==> src/rtl/rca_share_arbiter.sv <==
// rtl/rca_share_arbiter.sv - round-robin sharing of one external ripple-carry adder
module rca_share_arbiter #(
  parameter int NUM_REQ    = 4,
  parameter int WIDTH      = 32,
  parameter int ADD_CYCLES = 2
) (
  input  logic                       clk,
  input  logic                       rst,
  input  logic [NUM_REQ-1:0]         req,
  input  logic [NUM_REQ*WIDTH-1:0]   A_in,
  input  logic [NUM_REQ*WIDTH-1:0]   B_in,
  input  logic [NUM_REQ-1:0]         C_in,
  output logic [NUM_REQ-1:0]         grant,
  output logic [NUM_REQ-1:0]         done,
  output logic [WIDTH-1:0]           sum,
  output logic                       C_out,
  output logic [$clog2(NUM_REQ)-1:0] owner,
  output logic                       busy,
  output logic [WIDTH-1:0]           add_A,
  output logic [WIDTH-1:0]           add_B,
  output logic                       add_Cin,
  input  logic [WIDTH-1:0]           add_sum,
  input  logic                       add_Cout
);

  localparam int OW = $clog2(NUM_REQ);
  localparam int CW = $clog2(ADD_CYCLES + 1);
  localparam logic [CW-1:0] CNT_LAST = CW'(ADD_CYCLES - 1);
  localparam logic [OW-1:0] IDX_LAST = OW'(NUM_REQ - 1);

  typedef enum logic {IDLE, ADD} state_t;

  state_t        state, state_d;
  logic [OW-1:0] ptr;
  logic [OW-1:0] win;
  logic [OW-1:0] ptr_nxt;
  logic [OW-1:0] idx;
  logic [CW-1:0] cnt;
  logic          found;
  logic          start;
  logic          finish;
  int            pos;

  // Round-robin search: first requester at or after ptr, wrapping around.
  always_comb begin
    found = 1'b0;
    win   = '0;
    idx   = '0;
    pos   = 0;
    for (int k = 0; k < NUM_REQ; k++) begin
      pos = int'(ptr) + k;
      if (pos >= NUM_REQ) pos = pos - NUM_REQ;
      idx = OW'(pos);
      if (!found && req[idx]) begin
        found = 1'b1;
        win   = idx;
      end
    end
    ptr_nxt = (win == IDX_LAST) ? '0 : win + OW'(1);
  end

  assign start  = (state == IDLE) && found;
  assign finish = (state == ADD) && (cnt == CNT_LAST);
  assign busy   = (state == ADD);

  // State register.
  always_ff @(posedge clk or posedge rst) begin
    if (rst) state <= IDLE;
    else     state <= state_d;
  end

  // Next state: leave IDLE on any request, return once the settle window ends.
  always_comb begin
    state_d = state;
    case (state)
      IDLE:    if (found)  state_d = ADD;
      ADD:     if (finish) state_d = IDLE;
      default: state_d = IDLE;
    endcase
  end

  // Operand latch, grant/done pulses, settle counter and result capture.
  always_ff @(posedge clk or posedge rst) begin
    if (rst) begin
      grant   <= '0;
      done    <= '0;
      sum     <= '0;
      C_out   <= 1'b0;
      owner   <= '0;
      add_A   <= '0;
      add_B   <= '0;
      add_Cin <= 1'b0;
      ptr     <= '0;
      cnt     <= '0;
    end else begin
      grant <= '0;
      done  <= '0;
      if (start) begin
        add_A   <= A_in[int'(win)*WIDTH +: WIDTH];
        add_B   <= B_in[int'(win)*WIDTH +: WIDTH];
        add_Cin <= C_in[win];
        owner   <= win;
        grant   <= NUM_REQ'(1) << win;
        cnt     <= '0;
        ptr     <= ptr_nxt;
      end
      if (state == ADD) begin
        cnt <= cnt + CW'(1);
        if (finish) begin
          sum   <= add_sum;
          C_out <= add_Cout;
          done  <= NUM_REQ'(1) << owner;
        end
      end
    end
  end

endmodule
==> config.mk <==
export PLATFORM = ihp-sg13g2
export DESIGN_NAME = rca_share_arbiter
export DESIGN_NICKNAME = d
export VERILOG_FILES = /design/src/rtl/rca_share_arbiter.sv
export SDC_FILE = /design/constraint.sdc
export NUM_CORES = 1
export LEC_CHECK = 0
export BUFFER_PORTS_ARGS = -buffer_cell sg13g2_buf_4
export CORE_ASPECT_RATIO = 1.4
export CORE_UTILIZATION = 48
export DETAILED_ROUTE_END_ITERATION = 10
export PLACE_DENSITY = 0.83
export RECOVER_POWER = 100
export SYNTH_ARGS = -nofsm -noshare
export SYNTH_HDL_FRONTEND = slang
export SYNTH_SLANG_ARGS = --single-unit
==> constraint.sdc <==
create_clock -name clk -period 2.88 [get_ports clk]
set_clock_uncertainty 0.2 [all_clocks]
set_input_delay 0.288 -clock clk [delete_from_list [all_inputs] [get_ports clk]]
set_output_delay 0.288 -clock clk [all_outputs]
set_load 0.03 [all_outputs]
### Word-level counts from Yosys, hierarchy flattened

Cells that the tools add are included.

* register bits after elaboration: 113
* latch bits: 0
* RAM bits: 0
* ROM bits: 0
* bits of input ports: 299
* memories: 0

* add/sub/neg operators: 9
* $mul: 0
* div/mod/pow operators: 0
* order comparisons: 9
* eq/ne operators: 2
* shifts and indexed selects: 4
* muxes and demuxes: 31
* bitwise operators: 1
* reductions and logical operators: 10

Operator list (number)
* $shiftx A128 B8 Y32: 2
* $mux W2: 11
* $lt A2 B3 Y1 const B: 5
* $mux W4: 3
* $mux W1: 11
* $bmux W1 S2: 5
* $ge A3 B3 Y1 const B: 3
* $shl A1 B2 Y4 const A: 2
* $sub A2 B1 Y2 const B: 4
* $add A2 B2 Y3 const B: 2
* $logic_and A1 B1 Y1: 5
* $add A2 B1 Y2 const B: 2
* $add A2 B1 Y3 const B: 1
* $ge A2 B3 Y1 const B: 1
* $logic_not A1 Y1: 3
* $eq A2 B1 Y1 const B: 1
* $eq A2 B2 Y1 const B: 1
* $pmux W1 S2: 1
* $reduce_and A2 Y1: 1
* $reduce_bool A2 Y1: 1
* $not A1 Y1: 1

### Longest topological paths before layout

Gate-level depths: netlist of the first run.

* depth in word-level cells: 17
* depth in mapped cells: 9
* depth with buffers taken out: 5

### Worst setup path after synthesis of the first run

OpenSTA, ideal clock, no wires.

* path kind: input-to-reg
* from: input port req[1]
* to: register add_B[12]
* arrival time: 1068 ps
* data required time: 2553 ps
* setup slack: 1485 ps
* cell stages on the path: 8
* buffers on the path: 4
* cells stage by stage: buf_4 -> a221oi_1 -> buf_4 -> buf_16 -> buf_16 -> and3_1 -> o21ai_1 -> a22oi_1

* cells in the longest elaborated chain, start to end: 13

Ends and longest elaborated chain
* from (decl): line 9 `input logic [NUM_REQ-1:0] req,`
* $bmux W1 S2: line 54 `if (!found && req[idx]) begin`
* $mux W1 (implied by the code): line 54
* $mux W1: line 54
* $logic_not A1 Y1: line 54
* $logic_and A1 B1 Y1: line 54
* $mux W1: line 54
* $logic_not A1 Y1: line 54
* $logic_and A1 B1 Y1: line 54
* $mux W1: line 54
* $logic_not A1 Y1: line 54
* $logic_and A1 B1 Y1: line 54
* $mux W2 or $mux W1 (tied branches): line 54
* $shiftx A128 B8 Y32 or $logic_and A1 B1 Y1 (tied branches): line 100, 62
* to (signal assigned): line 100 `add_B <= B_in[int'(win)*WIDTH +: WIDTH];`
* to (decl): line 20 `output logic [WIDTH-1:0] add_B,`

Parallel ways exist; a longest one is shown, timed or not. The select of a mux whose other input is x is not followed.
A chain may end at the register's enable or synchronous reset.

### Final worst setup path of the first run

* from: register ptr[0]
* to: register add_A[5]

* cells in the longest elaborated chain, start to end: 15

Ends and longest elaborated chain
* from (decl): line 34 `logic [OW-1:0] ptr;`
* from (signal assigned): line 105 `ptr <= ptr_nxt;`
* parallel branches: the longest is 15 deep, another holds $add A2 B1 Y3
* to (signal assigned): line 99 `add_A <= A_in[int'(win)*WIDTH +: WIDTH];`
* to (decl): line 19 `output logic [WIDTH-1:0] add_A,`

Several ways; the timed one is not identified. The select of a mux whose other input is x is not followed.

==> results of run 1 <==
[sequential cells by signal (all words and copies together) (netlist names)]
name	cells
add_A	32
add_B	32
sum	32
done	4
grant	4
cnt	2
owner	2
ptr	2
C_out	1
add_Cin	1
busy	1
[worst reg2reg max path, stage by stage, from the launching register on]
cell	delay, ps
dfrbpq_1	220
buf_1	120
nand2b_1	130
o21ai_1	410
buf_2	250
buf_1	230
a221oi_1	110
dlygate4sd3_1	430
a22oi_1	120
dlygate4sd3_1	410
[metal layers]
layer	up-vias	share of wire
Metal5	-	0.00078
Metal4	8	0.11
Metal3	716	0.38
Metal2	4525	0.51
Metal1	4176	-
[report_power, final]
part	internal, W	switching [W]
clock	0.00166	0.000746
combinational	0.00159	0.00231
sequential	0.00315	0.000305
[final timing paths]
kind / startpoint / endpoint / slack [ps] / cells after the start
max: ptr[0]$_DFFE_PP0P_ / add_A[5]$_DFFE_PP0P_ / 120 / 9
min: B_in[54] / add_B[22]$_DFFE_PP0P_ / 6 / 3
max reg2reg: ptr[0]$_DFFE_PP0P_ / add_A[5]$_DFFE_PP0P_ / 120 / 9
min reg2reg: add_B[30]$_DFFE_PP0P_ / add_B[30]$_DFFE_PP0P_ / 100 / 2
max in group asynchronous: rst / add_B[11]$_DFFE_PP0P_ / 1500 / 5
min in group asynchronous: rst / sum[21]$_DFFE_PP0P_ / 260 / 2
[layout by cell type, fill, tap and decap left out, types with 33 or more instances in the layout]
cell / count
buf_4: 296
buf_8: 33
o21ai_1: 88
a21oi_1: 63
a221oi_1: 68
dlygate4sd3_1: 149
mux2_1: 33
buf_1: 231
inv_1: 132
dfrbpq_1: 113
a22oi_1: 56
and3_1: 55
[area by class of cell]
class / count / area, µm² / share of cell area
timing repair buffer: 679 / 8439 / 0.3944
inverter: 117 / 636.9 / 0.02976
clock inverter: 15 / 81.65 / 0.003816
multi-input combinational: 459 / 5202 / 0.2431
sequential: 113 / 5536 / 0.2587
clock buffer: 49 / 1504 / 0.07029
[cell usage after synthesis (all sizes together) (5+ instances only)]
cell type | instances | area (µm²)
and2 | 15 | 136.1
mux2 | 33 | 598.8
nor2b | 7 | 67.13
nor2 | 10 | 79.83
nand3 | 23 | 208.7
a22oi | 56 | 607.5
a21oi | 69 | 669.5
nor3 | 5 | 45.36
inv | 117 | 636.9
buf | 84 | 1277
nand2b | 5 | 45.36
nand2 | 7 | 54.43
and3 | 55 | 698.5
o21ai | 88 | 798.3
dfrbpq | 113 | 5536
or3 | 11 | 139.7
a221oi | 68 | 987.0
[per-stage QoR]
| stage | setup slack [ps] | util | hold WS (ps) | area (µm²) | total power, W |
|---|---|---|---|---|---|
| finish | 124.3 | 0.8276 | 5.882 | 21400 | 0.009761 |
| global route | 77.23 | 0.8276 | 2.821 | 21400 | 0.01011 |
| CTS | 318.3 | 0.8570 | 0.07749 | 22160 | 0.009940 |
| detailed placement | 781.8 | 0.7041 | 85.82 | 18200 | 0.007082 |
| global placement | 858.0 | 0.7041 | 83.33 | 18200 | 0.007003 |
| floorplan | 245.5 | - | 73.48 | 12680 | 0.005745 |
[cell families after synthesis]
group,after synthesis
AND/OR/NAND/NOR,142
buffers and inverters,201
multiplexers,33
AO/OA/AOI/OAI,284
flip-flops,113
==> run metrics, run 1 <==
CP delay by family, top=buffers and inverters; Core Rows=50; CP Buf/Inv Count=5; Post-CTS Setup Repair Bufs=0; Post-Layout Cell Count=1432; PD cells=456.1 mW/mm²; CTS resizes=0; initial antenna violation count=0; Final Hold Viols=0; area added between synthesis and finish=68.80%; DR DRC count=0; CP Cell Sequence=buf_1, nand2b_1, o21ai_1, buf_2, buf_1, a221oi_1, dlygate4sd3_1, a22oi_1, dlygate4sd3_1; main combinational cell family by area after synthesis=compound AO/OA/AOI/OAI gates; sequential cell area fraction in the yosys report=0.4367; Max Root-Sink Buffers=3; grt Metal4 use=0.03121; simple-gate share of the synthesized area=0.1204; WL per Instance=37.37 µm; Slew Limit Headroom=0.8071; syn avg cell area=16.40 µm²; Inserted Clock Buffers=49; Metal2 Wirelength=27200 µm; vias in the first global route=9117; hold crit path type=in2reg; Starting Density=0.4903; Reg clk slew, reported paths=30 ps; max-fanout violation count=1; dominant synthesized flop cell=dfrbpq_1; Syn Inst Count=773; Slowest Stage Delay on Critical Path=430 ps; Setup crit end kind=register; first-pass GRT wire length=76740 µm; CTS Root Cell=buf_8; CTS tree=done; Starting DRT DRC Count=932; dpl cells=1219; largest net degree at the start of global routing=17; share of cells above drive strength 1=0.2486; H-tree lvl count=5; Diodes inserted=0; compound-gate portion of the synthesized area=0.2446; Final setup viols=0; critical-path maximum fanout=8; antenna-violating nets left=0; Max Cap Violations=0; setup tns final=0 ps; status=complete, but fails checks; syn nets=1072; Worst IR Drop VDD=11.84 mV; Max Fclk=362.9 MHz; DR WL Metal3=20390 µm; Crit Path Class=reg2reg; Metal4 WL post-DR=5879 µm; GRT Util Overall=0.1802; Core ar.=0.02586 mm²; CTS Hold Bufs=145; final net count=1718; period utilisation layout=0.9568; LEAKAGE=546.0 nW; Slew Viols, Final=0; fillers=834; Worst Setup Start Kind=register; most used routing layer=Metal2; dpl hpwl=33940 µm; CTS Sinks=113; Yosys reg bits=113; Total Wirelength=53510 µm; Placer Congestion=0.5998; post-synthesis mux area share=0.04724; Final min period=2756 ps; yosys warns=1; vias per inst=6.582; Worst-Skew Late Latency=360 ps; RSZ-0062 raised after global routing=no; die width=172.4 µm; failing checks=max-fanout violations; Cell variety after synth=29; xor-xnor portion of the synthesized cell area=0; Die Y=227.3 µm; GRT overflow=0; I/O Pins=408; Tightest Pin Transition=483.7 ps; router iterations before antenna repair=5; via count=9425; WP data required=2930 ps; worst path arrival time=2800 ps; Metal3 Track Usage GR=0.2369; number of buffers inserted by port buffering=407; Tapcells=0; Slowest-stage cell, CP=dlygate4sd3_1; Mapped Area=0.01268 mm²; DIE AREA=0.03917 mm²; Metal2 GRT Util=0.4788
(Power assumes the default switching activity.)
==> run 2: changes to the inputs <==
--- a/config.mk
+++ b/config.mk
@@ -5,9 +5,11 @@
 export SDC_FILE = /design/constraint.sdc
 export NUM_CORES = 1
 export LEC_CHECK = 0
+export ABC_AREA = 1
 export BUFFER_PORTS_ARGS = -buffer_cell sg13g2_buf_4
 export CORE_ASPECT_RATIO = 1.4
-export CORE_UTILIZATION = 48
+export CORE_UTILIZATION = 47
+export CTS_CLUSTER_SIZE = 4
 export DETAILED_ROUTE_END_ITERATION = 10
 export PLACE_DENSITY = 0.83
 export RECOVER_POWER = 100
==> run 2 against run 1 <==
  * The flow still finishes with violations (max-fanout violations)
  * Routed wire length is 8.5% lower
  * Global-route usage is 0.79 points lower
  * First-iteration DRC count is 28% lower
  * Design area is 5.0% lower
  * Die area is 2.9% lower
  * Register-to-register slack better by 50 ps
  * Critical path depth is 8 higher
==> run metrics, run 2 <==
DR WL Metal3=21160 µm (was 20390 µm); top-area cell type share of the netlist area=0.4623 (was 0.4367); Die Y=223.9 µm (was 227.3 µm); vias in the first global route=8800 (was 9117); most common cell after layout, fill and taps aside=buf_4 (unchanged); sequential cell area fraction in the yosys report=0.4623 (was 0.4367); antenna-violating nets left=0 (unchanged); Final min period=2704 ps (was 2756 ps); syn nets=1132 (was 1072); failing checks=max-fanout violations (unchanged); max-fanout violation count=1 (unchanged); grt Metal4 use=0.02850 (was 0.03121); Starting Density=0.4810 (was 0.4903); DIE AREA=0.03804 mm² (was 0.03917 mm²); Core Rows=49 (was 50); Worst Setup Start Kind=register (unchanged); Yosys reg bits=113 (unchanged); status=complete, but fails checks (unchanged); Metal2 GRT Util=0.4261 (was 0.4788); Multi-input gate area=0.005670 mm² (was 0.005202 mm²); largest registers=add_A (32), add_B (32), sum (32) (unchanged); Syn Inst Count=833 (was 773); DR DRC count=0 (unchanged); Metal2 Wirelength=23780 µm (was 27200 µm); R2R cell count=17 (was 9); Worst-Skew Late Latency=360 ps (about the same); Inserted Clock Buffers=49 (unchanged); dominant synthesized flop cell=dfrbpq_1 (unchanged); dpl cells=1284 (was 1219); setup tns final=0 ps (unchanged); Diodes inserted=0 (unchanged); initial antenna violation count=0 (unchanged); yosys warns=1 (unchanged); critical-path maximum fanout=8 (unchanged); final net count=1728 (was 1718); Final setup viols=0 (unchanged); GRT overflow=0 (unchanged); Mapped Area=0.01198 mm² (was 0.01268 mm²); dominant cells by area after synthesis=dfrbpq_1 46%, nand3_1 13%, nand2_1 8.4% (was dfrbpq_1 44%, a221oi_1 7.8%, o21ai_1 6.3%); largest area contributor in the netlist=dfrbpq_1 (unchanged); I/O Pins=408 (unchanged); Post-Layout Cell Count=1442 (was 1432); commonest non-fill, non-tap cells in the layout=297 x buf_4, 216 x buf_1, 166 x nand3_1 (was 296 x buf_4, 231 x buf_1, 149 x dlygate4sd3_1); worst hold stages=5 (was 3); GRT Util Overall=0.1723 (was 0.1802); Placer Congestion=0.6168 (was 0.5998); via count=8655 (was 9425); Commonest cells post-synth=166 x nand3_1, 138 x nand2_1, 113 x dfrbpq_1 (was 117 x inv_1, 113 x dfrbpq_1, 88 x o21ai_1); router iterations before antenna repair=5 (unchanged); Post-CTS Setup Repair Bufs=0 (unchanged); sequential cell area=0.005536 mm² (unchanged); Starting DRT DRC Count=673 (was 932); Cell variety after synth=23 (was 29); period utilisation layout=0.9389 (was 0.9568); area added between synthesis and finish=69.79% (was 68.80%); Metal3 Track Usage GR=0.2538 (was 0.2369); most common cell in the netlist=nand3_1 (was inv_1); most used routing layer=Metal2 (unchanged); dpl hpwl=34140 µm (was 33940 µm); Core ar.=0.02489 mm² (was 0.02586 mm²); Max Cap Violations=0 (unchanged); largest net degree at the start of global routing=17 (unchanged); Max Root-Sink Buffers=3 (unchanged); vias per inst=6.002 (was 6.582); Tapcells=0 (unchanged); CTS Sinks=113 (unchanged); WL per Instance=33.95 µm (was 37.37 µm); Reg clk slew, reported paths=20 ps (was 30 ps); die width=169.9 µm (was 172.4 µm); share of cells above drive strength 1=0.2469 (was 0.2486); worst path arrival time=2750 ps (was 2800 ps); syn avg cell area=14.38 µm² (was 16.40 µm²); Final Hold Viols=0 (unchanged); fillers=914 (was 834); CTS Root Cell=buf_8 (unchanged); number of buffers inserted by port buffering=407 (unchanged); RSZ-0062 raised after global routing=no (unchanged); CTS tree=done (unchanged); Total Wirelength=48960 µm (was 53510 µm); first-pass GRT wire length=71860 µm (was 76740 µm); hold crit path type=in2reg (unchanged); Slew Limit Headroom=0.8601 (was 0.8071); H-tree lvl count=5 (unchanged); Crit Path Class=reg2reg (unchanged); Setup crit end kind=register (unchanged); Tightest Pin Transition=350.7 ps (was 483.7 ps); WP data required=2920 ps (was 2930 ps); Metal4 WL post-DR=3905 µm (was 5879 µm); Slew Viols, Final=0 (unchanged); Max Fclk=369.8 MHz (was 362.9 MHz)
==> run 2: cell types whose count changed after synthesis, moves of 13 or more <==
cell,before,now
nand3_1,23,166
o21ai_1,88,4
and2_1,15,0
buf_1,9,27
and3_1,55,0
nand2_1,6,138
buf_8,21,8
a221oi_1,68,0
nor2b_1,6,68
a22oi_1,56,0
inv_1,117,17
a21oi_1,61,101
nor2_1,8,111
==> run 2: cell type report <==
class / instances / share of cell area
clock buffers: 49 / 0.07398
clock inverters: 15 / 0.004016
inverters: 18 / 0.005087
multi-input cells: 638 / 0.2789
flip-flops and latches: 113 / 0.2723
repair buffers: 609 / 0.3658
==> run 2: path summary, 6_finish.rpt <==
path | from | endpoint | slack [ps]
min | A_in[106] | add_A[10]$_DFFE_PP0P_ | 10
max | ptr[0]$_DFFE_PP0P_ | add_B[23]$_DFFE_PP0P_ | 180
min reg2reg | owner[1]$_DFFE_PP0P_ | done[0]$_DFF_PP0_ | 90
min in group asynchronous | rst | sum[16]$_DFFE_PP0P_ | 260
max in group asynchronous | rst | add_B[28]$_DFFE_PP0P_ | 1400
max reg2reg | ptr[0]$_DFFE_PP0P_ | add_B[23]$_DFFE_PP0P_ | 180
==> run 2: metrics by stage <==
step                area, µm²    util  hold slack (ps)  setup slack (ps)
floorplan               11980       -            78.63             245.5
global placement        18000  0.7231            81.21             695.5
detailed placement      18000  0.7231            85.81             531.7
CTS                     21120  0.8485           0.1498             236.2
global route            20330  0.8168            1.733             7.273
finish                  20330  0.8168            14.60             175.9
==> run 2: worst max-delay path: stages (launching register included) <==
cell	delay (ps)
dfrbpq_1	260
buf_1	190
nand2_1	100
inv_1	40
nor2_1	50
nor2_1	100
nor2_2	50
nand3_1	50
nor2b_2	160
buf_1	170
buf_1	200
buf_1	170
buf_1	180
nand3_1	130
nand3_1	60
nor2b_1	40
dlygate4sd3_1	380
nor2_1	50
==> run 2: what timing repair did <==
action | in CTS | in global routing
hold endpoints to repair | 77 | 0
setup endpoints to repair | 0 | 4
gates resized for setup | 0 | 2
hold buffers | 94 | 0
==> run 2: cell families after synthesis <==
group / after synthesis / synth area share
buf+inv: 82 / 0.06455
mux: 33 / 0.05000
compound gates: 106 / 0.08061
simple gates: 497 / 0.3402
xor+xnor: 2 / 0.002424
flops: 113 / 0.4623
==> run 2: metal layers <==
layer   part of all wire  up-vias
Metal1                 -     4071
Metal3              0.43      484
Metal4             0.080       15
Metal2              0.49     4085
Metal5            0.0025        -
Power of run 2 is not shown: default switching activity piles up to over one toggle a cycle in this logic, so the estimate is an artifact.
